## src/rtl/hazard_controller.sv

```systemverilog
// Pipeline hazard controller: detects RAW hazards against in-flight destination
// registers and opens a squash window after a taken jump, with stall/squash counters.
module hazard_controller #(
  parameter int DEPTH         = 3,
  parameter int WB_FORWARD    = 0,
  parameter int SQUASH_CYCLES = 2,
  parameter int CNT_W         = 32
) (
  input  logic             clk,
  input  logic             rst,
  input  logic [4:0]       a0,
  input  logic [4:0]       a1,
  input  logic [4:0]       a2_hazard,
  input  logic             jmp_taken,
  output logic             stall,
  output logic             squash,
  output logic [CNT_W-1:0] stall_cycles,
  output logic [CNT_W-1:0] squash_events
);

  localparam int MATCH_N = DEPTH - WB_FORWARD;
  localparam int SQ_W    = (SQUASH_CYCLES > 1) ? $clog2(SQUASH_CYCLES) : 1;

  localparam logic [SQ_W-1:0]  SQ_RELOAD = SQ_W'(SQUASH_CYCLES - 1);
  localparam logic [SQ_W-1:0]  SQ_ONE    = SQ_W'(1);
  localparam logic [CNT_W-1:0] CNT_ONE   = CNT_W'(1);

  logic [4:0]      sb [DEPTH];
  logic [SQ_W-1:0] sq_cnt;
  logic            hit0;
  logic            hit1;

  // When the register file writes before it reads, the oldest slot is already visible.
  always_comb begin
    hit0 = 1'b0;
    hit1 = 1'b0;
    for (int i = 0; i < MATCH_N; i++) begin
      if ((a0 != 5'd0) && (a0 == sb[i])) hit0 = 1'b1;
      if ((a1 != 5'd0) && (a1 == sb[i])) hit1 = 1'b1;
    end
  end

  assign squash = ~rst & (jmp_taken | (sq_cnt != '0));
  assign stall  = ~rst & ~squash & (hit0 | hit1);

  always_ff @(posedge clk) begin
    if (rst) begin
      for (int i = 0; i < DEPTH; i++) sb[i] <= 5'd0;
      sq_cnt        <= '0;
      stall_cycles  <= '0;
      squash_events <= '0;
    end else begin
      // Bubbles and killed instructions never produce a result, so they enter as empty slots.
      sb[0] <= (stall | squash) ? 5'd0 : a2_hazard;
      for (int i = 1; i < DEPTH; i++) sb[i] <= sb[i-1];

      if (jmp_taken)
        sq_cnt <= SQ_RELOAD;
      else if (sq_cnt != '0)
        sq_cnt <= sq_cnt - SQ_ONE;

      if (stall && (stall_cycles != '1))
        stall_cycles <= stall_cycles + CNT_ONE;
      if (jmp_taken && (squash_events != '1))
        squash_events <= squash_events + CNT_ONE;
    end
  end

endmodule

```

## config.mk

```make
export PLATFORM = ihp-sg13g2
export DESIGN_NAME = hazard_controller
export DESIGN_NICKNAME = d
export VERILOG_FILES = /design/src/rtl/hazard_controller.sv
export SDC_FILE = /design/constraint.sdc
export NUM_CORES = 1
export LEC_CHECK = 0
export ABC_AREA = 1
export BUFFER_PORTS_ARGS = -buffer_cell sg13g2_buf_2
export CAP_MARGIN = 20
export CORE_ASPECT_RATIO = 0.7
export CORE_MARGIN = 20
export CORE_UTILIZATION = 50
export DETAILED_ROUTE_END_ITERATION = 16
export GPL_ROUTABILITY_DRIVEN = 1
export PLACE_DENSITY = 0.74
export SYNTH_ARGS = -nofsm -noshare
export SYNTH_HDL_FRONTEND = slang
export SYNTH_SLANG_ARGS = --single-unit
```

## constraint.sdc

```tcl
create_clock -name clk -period 2.7 [get_ports clk]
set_clock_uncertainty 0.05 [all_clocks]
set_input_delay 0.405 -clock clk [delete_from_list [all_inputs] [get_ports clk]]
set_output_delay 0.405 -clock clk [all_outputs]
set_load 0.02 [all_outputs]
```

## Word-level counts from Yosys, hierarchy flattened

Memory sizes are Yosys's and may differ from the RTL's.
Cells that the tools add are included.
W data, S select, Z words.

- $add $sub $neg: 3
- Equal/unequal tests: 8
- Muxes and demuxes: 15
- Bitwise logic cells: 11
- Reductions and logical operators: 10

Operators with widths:

| cell | number |
|---|---|
| $add A32 B1 Y32 const B | 2 |
| $ne A32 B32 Y1 const B | 2 |
| $eq A5 B5 Y1 | 6 |
| $mux W5 | 4 |
| $mux W1 | 11 |
| $reduce_bool A5 Y1 | 2 |
| $logic_and A1 B1 Y1 | 8 |
| $or A1 B1 Y1 | 6 |
| $and A1 B1 Y1 | 3 |
| $not A1 Y1 | 2 |
| $sub A1 B1 Y1 const B | 1 |

- Bits in registers: 65
- Bits in writable memories: 15
- Input port bits: 18
- Output and inout port bits: 66
- Logic and storage cells: 51
- Memories kept: 1

Memories:

| name | words | width | rd ports | clocked after Yosys merged registers in | wr ports | line | text |
|---|---|---|---|---|---|---|---|
| sb | 3 | 5 | 3 | 0 | 3 | 28 | `logic [4:0] sb [DEPTH];` |

## Longest topological paths before layout

Gate-level depths: netlist of the first run.

- Depth after elaboration: 10
- Mapped depth: 21
- Mapped depth without buffers: 19

## Worst setup path before layout of the first run

No wires, ideal clock.

- Kind: register to register
- Start point: register squash_events[0]
- End point: register squash_events[14]
- Setup time: 0.116 ns
- Data arrival time: 2.086 ns
- Required time: 2.534 ns
- Path slack: 0.448 ns
- Stages on the path, launching flop included: 16
- Buffers on the path: 2
- Period minus slack after synthesis: 2.252 ns
- Cells stage by stage: dfrbpq_1 nand2_2 nor3_2 nand4_1 nor3_2 nand4_1 nor3_2 nand4_1 nor3_2 nand4_1 nor3_2 nand3_1 buf_4 buf_4 a21oi_1 and2_1

- Longest elaborated chain between the ends: 2
- Elaborated cells on any way between the ends: 3
- Those cells by class: 1 x add/sub; 1 x eq/ne; 1 x reduce/logical

Ends and longest elaborated chain:

| element | line | text |
|---|---|---|
| from (decl) | 18 | `output logic [CNT_W-1:0] squash_events` |
| from (signal assigned) | 65 | `squash_events <= squash_events + CNT_ONE;` |
| branches (longest 2 deep; another with $add A32 B1 Y32) | n/a |  |

Several ways; the timed one is not identified.
A chain may end at the register's enable or synchronous reset.

## Worst setup path after layout of the first run

- Start point: register stall_cycles[0]
- End point: register stall_cycles[22]

- Longest elaborated chain between the ends: 2
- Elaborated cells on any way between the ends: 3
- Those cells by class: 1 x add/sub; 1 x eq/ne; 1 x reduce/logical

Ends and longest elaborated chain:

| element | line | text |
|---|---|---|
| from (decl) | 17 | `output logic [CNT_W-1:0] stall_cycles,` |
| from (signal assigned) | 63 | `stall_cycles <= stall_cycles + CNT_ONE;` |
| branches (longest 2 deep; another with $add A32 B1 Y32) | n/a |  |

Several ways; the timed one is not identified.

==> results of run 1 <==
==> what timing repair did <==
| item | 4_1_cts | 5_1_grt |
|---|---|---|
| pin swaps | 2 | 13 |
| hold endpoints to repair | 0 | 0 |
| setup endpoints to repair | 15 | 53 |
| resized for setup | 0 | 14 |
| setup buffers | 2 | 21 |
==> sequential cells by signal, indices dropped and copies added (netlist names) <==
signal         count
squash_events     32
sb                15
sq_cnt             1
stall_cycles      32
==> metal layers <==
metal   wire length, um  part of all wire (%)
Metal5                0                     0
Metal4              654                   3.9
Metal3             7510                    45
Metal2             8700                    52
==> worst paths after layout <==
check                                                   start                       endpoint  slack (ns)  depth (start not counted)
worst max-delay path             stall_cycles[0]$_SDFFE_PP0P_  stall_cycles[22]$_SDFFE_PP0P_        0.19                         22
worst min-delay path                             a2_hazard[3]            sb[0][3]$_SDFF_PP0_        0.21                          2
worst max register to register   stall_cycles[0]$_SDFFE_PP0P_  stall_cycles[22]$_SDFFE_PP0P_        0.19                         22
worst min register to register  squash_events[6]$_SDFFE_PP0P_  squash_events[6]$_SDFFE_PP0P_        0.26                          2
==> cells in the final DEF, fill, tap and decap left out, types with 2 or more instances in the layout <==
master | synthesis | layout
o21ai_1 | 15 | 15
and2_1 | 9 | 9
tiehi | 1 | 80
nor3_1 | 17 | 16
nor2_1 | 59 | 58
inv_1 | 76 | 76
buf_2 | 2 | 89
buf_16 | 0 | 16
nand3b_1 | 3 | 3
nand3_1 | 39 | 39
nand2b_1 | 5 | 5
nand2_1 | 81 | 79
buf_8 | 2 | 2
buf_1 | 12 | 47
nor4_1 | 3 | 2
a21oi_1 | 49 | 49
xnor2_1 | 15 | 15
a221oi_1 | 4 | 4
nand4_1 | 15 | 15
xor2_1 | 8 | 8
nand2_2 | 4 | 6
nor3_2 | 9 | 10
nor2b_1 | 23 | 23
nor2_2 | 2 | 3
a22oi_1 | 12 | 12
dfrbpq_1 | 80 | 79
==> power breakdown <==
part / internal [mW] / switching (mW)
clock: 0.885 / 0.369
sequential: 1.62 / 0.00907
combinational: 0.0409 / 0.0797
==> layout make-up <==
cell class / count / area (um2) / share of cell area, %
Clock buffer: 17 / 749 / 7.28
Inverter: 77 / 421 / 4.09
Multi-Input combinational cell: 372 / 3440 / 33.4
Sequential cell: 80 / 3920 / 38.1
Tie cell: 80 / 581 / 5.64
Timing Repair Buffer: 138 / 1190 / 11.5
==> logic make-up (layout without fill, tap and decap cells) <==
| logic type | Yosys count | after routing |
|---|---|---|
| other cells | 1 | 80 |
| xor+xnor | 23 | 23 |
| simple gates | 269 | 269 |
| buf+inv | 98 | 232 |
| compound gates | 80 | 80 |
| flops | 80 | 80 |
==> stage by stage <==
stage               instances  util [%]
finish                    764      66.9
global route              764      66.9
CTS                       743      65.6
detailed placement        724      60.6
global placement          724      60.6
floorplan                 630         -
==> impl_results.md, run 1 <==
- Hold-fix buffers, CTS: 0
- Core area: between 0.015 and 0.02 mm2
- Synth Flop Type: dfrbpq_1
- Final WL: 16900 um
- DP Area: 0.00932 mm2
- CTS buffer count: 17
- Final Total Pwr: about 3.0 mW
- Worst-case clock buffer depth: 2
- Detailed placement HPWL: ~13000 um
- #FFs+latches synth: 80
- Pleak: roughly 370 nW
- Post-synthesis cell area: 0.00798 mm2
- FILL cells: 795
- Drt pass-1 iters: 4
- Die width: 191 um
- DRC Markers: 0
- Hold WC Path Type: input port to register
- # clock sinks: 80
- Total GRT Usage: under 10%
- WP data arrival: ~2.6 ns
- CP startpoint kind: register
- Required @ worst endpoint: between 2 and 3 ns
- Final Setup Violations: 0
- Pwr dens: about 290 mW/mm2
- Root buf cell: buf_8
- Post-synthesis mux area share: 0%
- Setup ws final: between 0.15 and 0.2 ns
- Post-Synthesis Cells: 551
- Gpl congestion: 0.499
- Yosys cell types: 27
- Share of layout cells above drive strength 1: between 10% and 20%
- Skew-Pair Late Insertion Delay: 0.29 ns
- Starting Density: roughly 52%
- GRT Metal4 Usage: 0%
- First-pass GRT wire length: around 26000 um
- DP Worst Slack: -0.0644 ns
- Max-fanout violation count: 1
- Status: complete, but fails checks
- Largest net degree at the start of global routing: 17
- Violated checks: fanout limit
- Crit path buf inv count: 7
- Simple-gate portion of the synthesized area: between 20% and 30%
- CP top delay family: simple AND/OR/NAND/NOR gates
- Final net count: between 700 and 800
- Most Used Layer, Global Route: Metal2
- Final worst path period need: roughly 2.5 ns
- Vias in the first global route: roughly 4100
- XOR/XNOR share of the synthesized area: approximately 4.2%
- Initial antenna violation count: 0
- WL/cell: around 22 um
- Peak supply drop: around 8.4 mV
- Htree depth: 4
- YS warnings: 2
- I/O pin total: between 80 and 90
- Hold_ws: roughly 0.21 ns
- Kind of critical path: register to register
- DRT antenna net count: 0
- Final Cell Area: ~0.010 mm2
- Largest family of logic cells by synthesized area: simple AND/OR/NAND/NOR gates
- Commonest cells in the netlist: 81 x nand2_1, 80 x dfrbpq_1, 76 x inv_1, 59 x nor2_1, 49 x a21oi_1
- Max Freq: 398 MHz
- Slew Viols, Final: 0
- Via count: approximately 4200
- RSZ-0062 raised after global routing: true
- Synth top area cells: dfrbpq_1 49%, nand2_1 7.4%, a21oi_1 5.6%
- CP max FO: 4
- Hold Vio Cnt, Final: 0
- # diodes: 0
- Post-synth top area cell: dfrbpq_1
- Final worst-path cycle share: roughly 93%
- Syn Area/Cell: about 14 um2
- Slew HR: 89.9%
- Area delta synth->final: 29.0%
- Worst-Margin Slew: around 0.25 ns
- Grt Metal2 use: between 20% and 30%
- Most instantiated library cell after synthesis: nand2_1
- Post-synthesis sequential area ratio: 49.1%
- CP Cell Sequence: nand3_1 -> nor2_2 -> nand2_1 -> nor2_2 -> nand2_2 -> nor2_2 -> nand2_2 -> nor3_2 -> nand4_1 -> nor3_2 -> nand4_1 -> buf_1 -> buf_1 -> buf_1 -> buf_1 -> buf_1 -> buf_1 -> buf_1 -> nor2_1 -> nor2b_1 -> nor2_1 -> nor3_2
- Setup_tns: 0 ns
- Vias per cell: between 5 and 6
- Cell mode on critical path: buf_1
- Grt ovf: 0
- CTS tree: built
- Metal3 Use GR: 13.1%
- Compound-cell area share of the yosys netlist: under 10%
- CP Capture Type: register
- Cell row count: 27
- I/O Buffers: 83
- N_taps: 0
- Max Cap Violations: 0
- Synth top area share: about half
- CP max stage cell: dfrbpq_1
- Clock slew at reported path FFs: around 0.03 ns
- Die area: around 0.028 mm2
- Die height: 146 um
- Largest stage delay, worst path: about 0.21 ns
- Iter 0 DRT Violations: slightly above 200
(Power assumes the default switching activity.)
==> run 2: changes to the inputs <==
- REMOVE_ABC_BUFFERS: unset -> 1
==> run 2 against run 1 <==
The run still ends with fanout limit unresolved. Core utilization is 0.33 points higher. Sequential share of layout area fell by 0.17 points. Setup slack worse by 0.083 ns. Routed wire length is 3.1% higher. Fmax fell by 3.2%. Register-to-register slack worse by 0.08 ns. Clock power about the same. Flip-flop and latch count is the same. Worst hold slack better by 0.0019 ns. First-iteration DRC count rose by 46%. Die area unchanged. Non-clock buffer count grew 9. Largest cell class unchanged. Highest routed layer is now Metal5.
==> impl_results.md, run 2 (same netlist as run 1, synthesis figures left out) <==
- Pwr dens: 291 mW/mm2 (was 292 mW/mm2)
- Slew Viols, Final: 0 (unchanged)
- Starting Density: 51.9% (unchanged)
- Final core utilization: 67.3% (was 66.9%)
- Hold Vio Cnt, Final: 0 (unchanged)
- Pleak: 370 nW (was 371 nW)
- Drt pass-1 iters: 4 (unchanged)
- Peak supply drop: 7.88 mV (was 8.40 mV)
- Initial antenna violation count: 0 (unchanged)
- # diodes: 0 (unchanged)
- N_taps: 0 (unchanged)
- Skew-Pair Late Insertion Delay: 0.29 ns (about the same)
- Final worst path period need: 2.59 ns (was 2.51 ns)
- Grt ovf: 0 (unchanged)
- Hold WC Path Type: input port to register (unchanged)
- First-pass GRT wire length: 26700 um (was 26200 um)
- Violated checks: fanout limit (unchanged)
- Max-fanout violation count: 1 (unchanged)
- Cell row count: 27 (unchanged)
- WP data arrival: 2.71 ns (was 2.62 ns)
- Final Setup Violations: 0 (unchanged)
- Die height: 146 um (unchanged)
- Kind of critical path: register to register (unchanged)
- Status: complete, but fails checks (unchanged)
- Iter 0 DRT Violations: 298 (was 204)
- Max Freq: 386 MHz (was 398 MHz)
- I/O pin total: 84 (unchanged)
- CTS tree: built (unchanged)
- I/O Buffers: 83 (unchanged)
- Final worst-path cycle share: 96.0% (was 93.0%)
- Die area: 0.0278 mm2 (unchanged)
- Final net count: 793 (was 784)
- DRC Markers: 0 (unchanged)
- Final WL: 17400 um (was 16900 um)
- Final Total Pwr: 3.02 mW (was 3.01 mW)
- Area delta synth->final: 29.6% (was 29.0%)
- Required @ worst endpoint: 2.81 ns (about the same)
- DRT antenna net count: 0 (unchanged)
- Htree depth: 4 (unchanged)
- Max Cap Violations: 0 (unchanged)
- Detailed placement HPWL: 13100 um (was 13300 um)
- CTS buffer count: 17 (unchanged)
- Via count: 4338 (was 4209)
- Gpl congestion: 0.503 (was 0.499)
- Most common cell after layout, fill and taps aside: buf_2 (unchanged)
- CP startpoint kind: register (unchanged)
- Commonest cells after routing, fill and taps aside: 88 x buf_2, 81 x nand2_1, 80 x tiehi, 78 x dfrbpq_1, 76 x inv_1 (was 89 x buf_2, 80 x tiehi, 79 x nand2_1, 79 x dfrbpq_1, 76 x inv_1)
- Vias in the first global route: 4165 (was 4146)
- Worst-case clock buffer depth: 2 (unchanged)
- Total GRT Usage: 8.28% (was 8.15%)
- Core area: 0.0154 mm2 (unchanged)
- Worst-Margin Slew: 0.243 ns (was 0.254 ns)
- Largest regs: squash_events: 32 flops, stall_cycles: 32 flops, sb: 15 flops (unchanged)
- WL/cell: 22.5 um (was 22.1 um)
- Die width: 191 um (unchanged)
- Vias per cell: 5.61 (was 5.51)
- CP max FO: 4 (unchanged)
- Clock slew at reported path FFs: 0.03 ns (about the same)
- DP Area: 0.00932 mm2 (about the same)
- CP Capture Type: register (unchanged)
- Slew HR: 90.3% (was 89.9%)
- Final Cell Area: 0.0103 mm2 (about the same)
- Root buf cell: buf_8 (unchanged)
- Share of layout cells above drive strength 1: 16.7% (was 17.0%)
- # clock sinks: 80 (unchanged)
- Largest net degree at the start of global routing: 17 (unchanged)
-- run 2: where the power goes --
part | internal [mW] | switching [mW]
clock | 0.885 | 0.377
sequential | 1.62 | 0.00918
combinational | 0.0410 | 0.0800
-- run 2: layer usage --
metal	GRT usage, %	vias up	routed length [um]
Metal2	20.8	1964	9050
Metal5	0	-	11
Metal3	13.1	155	7600
Metal4	0.0643	2	723
Metal1	-	2217	-
-- run 2: repair_timing --
item	in CTS	in global routing
endpoints found under the setup margin	8	57
hold endpoints to repair	0	0
gates resized for setup	0	14
setup buffers	4	28
cloned	0	0
pin swaps	2	13
hold buffers	0	0
-- run 2: cell type report --
type / instances / area [um2]
clock buffer: 17 / 749
fill: 772 / 5030
inverter: 77 / 421
multi-input combinational: 372 / 3420
sequential: 80 / 3920
tie: 80 / 581
timing repair buffer: 147 / 1260
-- run 2: metrics by stage --
stage               hold WS (ns)  setup TNS [ns]  instances  setup slack, ns
floorplan                  0.226           -6.92        609           -0.436
global placement           0.238               0        724           0.0598
detailed placement         0.247        -0.00661        724         -0.00661
CTS                        0.195               0        745           0.0460
global route               0.189           -1.68        773           -0.118
finish                     0.212               0        773            0.107
-- run 2: final timing paths --
path	startpoint	end	slack, ns	cells after the start
worst max-delay path	stall_cycles[1]$_SDFFE_PP0P_	stall_cycles[19]$_SDFFE_PP0P_	0.11	24
worst min-delay path	a2_hazard[0]	sb[0][0]$_SDFF_PP0_	0.21	2
worst max register to register	stall_cycles[1]$_SDFFE_PP0P_	stall_cycles[19]$_SDFFE_PP0P_	0.11	24
worst min register to register	stall_cycles[2]$_SDFFE_PP0P_	stall_cycles[2]$_SDFFE_PP0P_	0.25	2
-- run 2: critical path, cell delays in order (launching register included) --
cell,delay [ns]
dfrbpq_1,0.21
nand3_1,0.16
nor2_2,0.09
nand2_1,0.07
nor2_2,0.07
nand2_1,0.09
nor2_2,0.10
nand2_2,0.08
nor3_2,0.11
nand4_1,0.17
nor3_2,0.19
buf_1,0.11
buf_1,0.07
buf_1,0.07
buf_1,0.07
buf_1,0.06
buf_1,0.06
buf_1,0.06
buf_1,0.07
buf_1,0.08
buf_1,0.06
buf_1,0.07
buf_1,0.08
nand3_1,0.13
a21oi_1,0.10
==> run 3: changes to the inputs <==
- CELL_PAD_IN_SITES_DETAIL_PLACEMENT: unset -> 0
- CELL_PAD_IN_SITES_GLOBAL_PLACEMENT: unset -> 1
- CORE_UTILIZATION: 50 -> 44
- PLACE_DENSITY: 0.74 -> 0.82
==> run 3 against run 2 <==
The flow still finishes with violations (fanout limit). Count of clock-buffer cells in the layout did not move. Critical endpoint is now stall_cycles[15]$_SDFFE_PP0P_. Combinational power fell by 4%. Flip-flop and latch count did not move. Final cell count fell by 1.2%. Die area rose by 10%. Power fell by 0.14%.
==> impl_results.md, run 3 (same netlist as run 1, synthesis figures left out) <==
- Status: complete, but fails checks (unchanged)
- Violated checks: fanout limit (unchanged)
- Slew Viols, Final: 0 (unchanged)
- Largest regs: squash_events: 32 flops, stall_cycles: 32 flops, sb: 15 flops (unchanged)
- CP max stage cell: dfrbpq_1 (unchanged)
- Largest net degree at the start of global routing: 17 (unchanged)
- Largest stage delay, worst path: 0.20 ns (was 0.21 ns)
- Worst hold stages: 2 (unchanged)
- N_taps: 0 (unchanged)
- DRT antenna net count: 0 (unchanged)
- Final WL: 16200 um (was 17400 um)
- Detailed placement HPWL: 12900 um (was 13100 um)
- Via count: 4053 (was 4338)
- R2r setup slk: 0.11 ns (about the same)
- I/O pin total: 84 (unchanged)
- Pwr dens: 292 mW/mm2 (was 291 mW/mm2)
- RSZ-0062 raised after global routing: true
- Max-fanout violation count: 1 (unchanged)
- Root buf cell: buf_8 (unchanged)
- Cell mode on critical path: buf_1 (unchanged)
- Crit Reg-Reg Startpoint: stall_cycles[0]$_SDFFE_PP0P_ (was stall_cycles[1]$_SDFFE_PP0P_)
- Die height: 153 um (was 146 um)
- Drt pass-1 iters: 4 (unchanged)
- Max Freq: 387 MHz (was 386 MHz)
- Iter 0 DRT Violations: 222 (was 298)
- Total GRT Usage: 7.07% (was 8.28%)
- Routed wl Metal4: 270 um (was 723 um)
- I/O Buffers: 83 (unchanged)
- Clock slew at reported path FFs: 0.03 ns (about the same)
- Reg area: 0.00392 mm2 (unchanged)
- # diodes: 0 (unchanged)
- CP Capture Type: register (unchanged)
- R2R cell count: 28 (was 24)
- Final Setup Violations: 0 (unchanged)
- Hold-fix buffers, CTS: 0 (unchanged)
- Final Total Pwr: 3.01 mW (was 3.02 mW)
- Vias per cell: 5.30 (was 5.61)
- Htree depth: 4 (unchanged)
- Hold WC Path Type: input port to register (unchanged)
- DP Worst Slack: 0.104 ns (was -0.00661 ns)
- FILL cells: 989 (was 772)
- Fin cells: 764 (was 773)
- Initial antenna violation count: 0 (unchanged)
- Pleak: 506 nW (was 370 nW)
- Slew HR: 89.5% (was 90.3%)
- Worst-Margin Slew: 0.264 ns (was 0.243 ns)
- DRC Markers: 0 (unchanged)
- Metal2 wire length: 8250 um (was 9050 um)
- Die area: 0.0307 mm2 (was 0.0278 mm2)
- Min-Delay Startpoint: a2_hazard[1] (was a2_hazard[0])
- Hold_ws: 0.213 ns (was 0.212 ns)
- Setup ws final: 0.114 ns (was 0.107 ns)
- CP startpoint kind: register (unchanged)
- WL/cell: 21.2 um (was 22.5 um)
- Final net count: 784 (was 793)
- Vias in the first global route: 4033 (was 4165)
- Worst Hold Path EP: sb[0][1]$_SDFF_PP0_ (was sb[0][0]$_SDFF_PP0_)
- Hold Vio Cnt, Final: 0 (unchanged)
- Setup_tns: 0 ns (unchanged)
- Worst-case clock buffer depth: 2 (unchanged)
- Gpl congestion: 0.524 (was 0.503)
- Final core utilization: 58.5% (was 67.3%)
- Metal3 WL: 7650 um (was 7600 um)
- CTS buffer count: 17 (unchanged)
- First-pass GRT wire length: 25300 um (was 26700 um)
- Core area: 0.0176 mm2 (was 0.0154 mm2)
- R2R Path End: stall_cycles[15]$_SDFFE_PP0P_ (was stall_cycles[19]$_SDFFE_PP0P_)
- DP Area: 0.00929 mm2 (was 0.00932 mm2)
- CTS tree: built (unchanged)
- Max Cap Violations: 0 (unchanged)
- Top Layer Used: Metal4 (was Metal5)
- Share of layout cells above drive strength 1: 17.5% (was 16.7%)
- Grt ovf: 0 (unchanged)
- Final worst-path cycle share: 95.8% (was 96.0%)
- Kind of critical path: register to register (unchanged)
- # clock sinks: 80 (unchanged)
- Required @ worst endpoint: 2.83 ns (was 2.81 ns)
- Cell row count: 29 (was 27)
- Final worst path period need: 2.59 ns (about the same)
- Inst Count DP: 720 (was 724)
- Peak supply drop: 6.62 mV (was 7.88 mV)
- WP data arrival: 2.71 ns (about the same)
- CP max FO: 4 (unchanged)
- Skew-Pair Late Insertion Delay: 0.29 ns (about the same)
- Die width: 201 um (was 191 um)
- Final Cell Area: 0.0103 mm2 (about the same)
- Commonest cells after routing, fill and taps aside: 92 x buf_2, 80 x tiehi, 79 x nand2_1, 78 x dfrbpq_1, 76 x inv_1 (was 88 x buf_2, 81 x nand2_1, 80 x tiehi, 78 x dfrbpq_1, 76 x inv_1)
- Footprint of the multi-input gates: 0.00343 mm2 (was 0.00342 mm2)
- Starting Density: 45.3% (was 51.9%)
- Area delta synth->final: 29.1% (was 29.6%)
- Most common cell after layout, fill and taps aside: buf_2 (unchanged)
## run 3: cell types whose count changed in the layout (fill, tap and decap cells not counted), sizes merged
cell  previous run  this run
buf            164       155
## run 3: how the worst max path moves through the flow
stage	start	to	slack (ns)
after floorplan	squash_events[0]$_SDFFE_PP0P_	squash_events[8]$_SDFFE_PP0P_	-0.44
after global placement	squash_events[0]$_SDFFE_PP0P_	squash_events[17]$_SDFFE_PP0P_	0.22
after detailed placement	stall_cycles[1]$_SDFFE_PP0P_	stall_cycles[6]$_SDFFE_PP0P_	0.10
after CTS	stall_cycles[1]$_SDFFE_PP0P_	stall_cycles[12]$_SDFFE_PP0P_	0.07
after global routing	stall_cycles[0]$_SDFFE_PP0P_	stall_cycles[15]$_SDFFE_PP0P_	-0.07
final	stall_cycles[0]$_SDFFE_PP0P_	stall_cycles[15]$_SDFFE_PP0P_	0.11
## run 3: area by class of cell
class                      instances  area share [%]
inverter                          77            4.09
multi-input combinational        372            33.3
timing repair buffer             138            11.6
tie                               80            5.63
sequential                        80            38.1
clock buffer                      17            7.27
## run 3: worst max-delay path, delay by kind of cell (launching register included)
kind / cells / cell delay [ns]
flip-flops: 1 / 0.20
AO/OA/AOI/OAI: 1 / 0.13
AND/OR/NAND/NOR: 11 / 1.02
buffers and inverters: 16 / 1.07
## run 3: timing repair
item                                    4_1_cts  5_1_grt
setup buffers                                 0       27
endpoints found under the setup margin        0       52
resized for setup                             0       16
## run 3: per-layer routing
| layer | global-route usage, % | vias to the layer above |
|---|---|---|
| Metal1 | - | 2204 |
| Metal2 | 16.1 | 1785 |
| Metal3 | 12.4 | 64 |
| Metal4 | 0 | 0 |
| Metal5 | 0 | - |
## run 3: power breakdown
group / total, mW / switching (mW) / internal [mW]
Sequential: 1.63 / 0.00879 / 1.62
Combinational: 0.116 / 0.0756 / 0.0404
Clock: 1.26 / 0.378 / 0.885
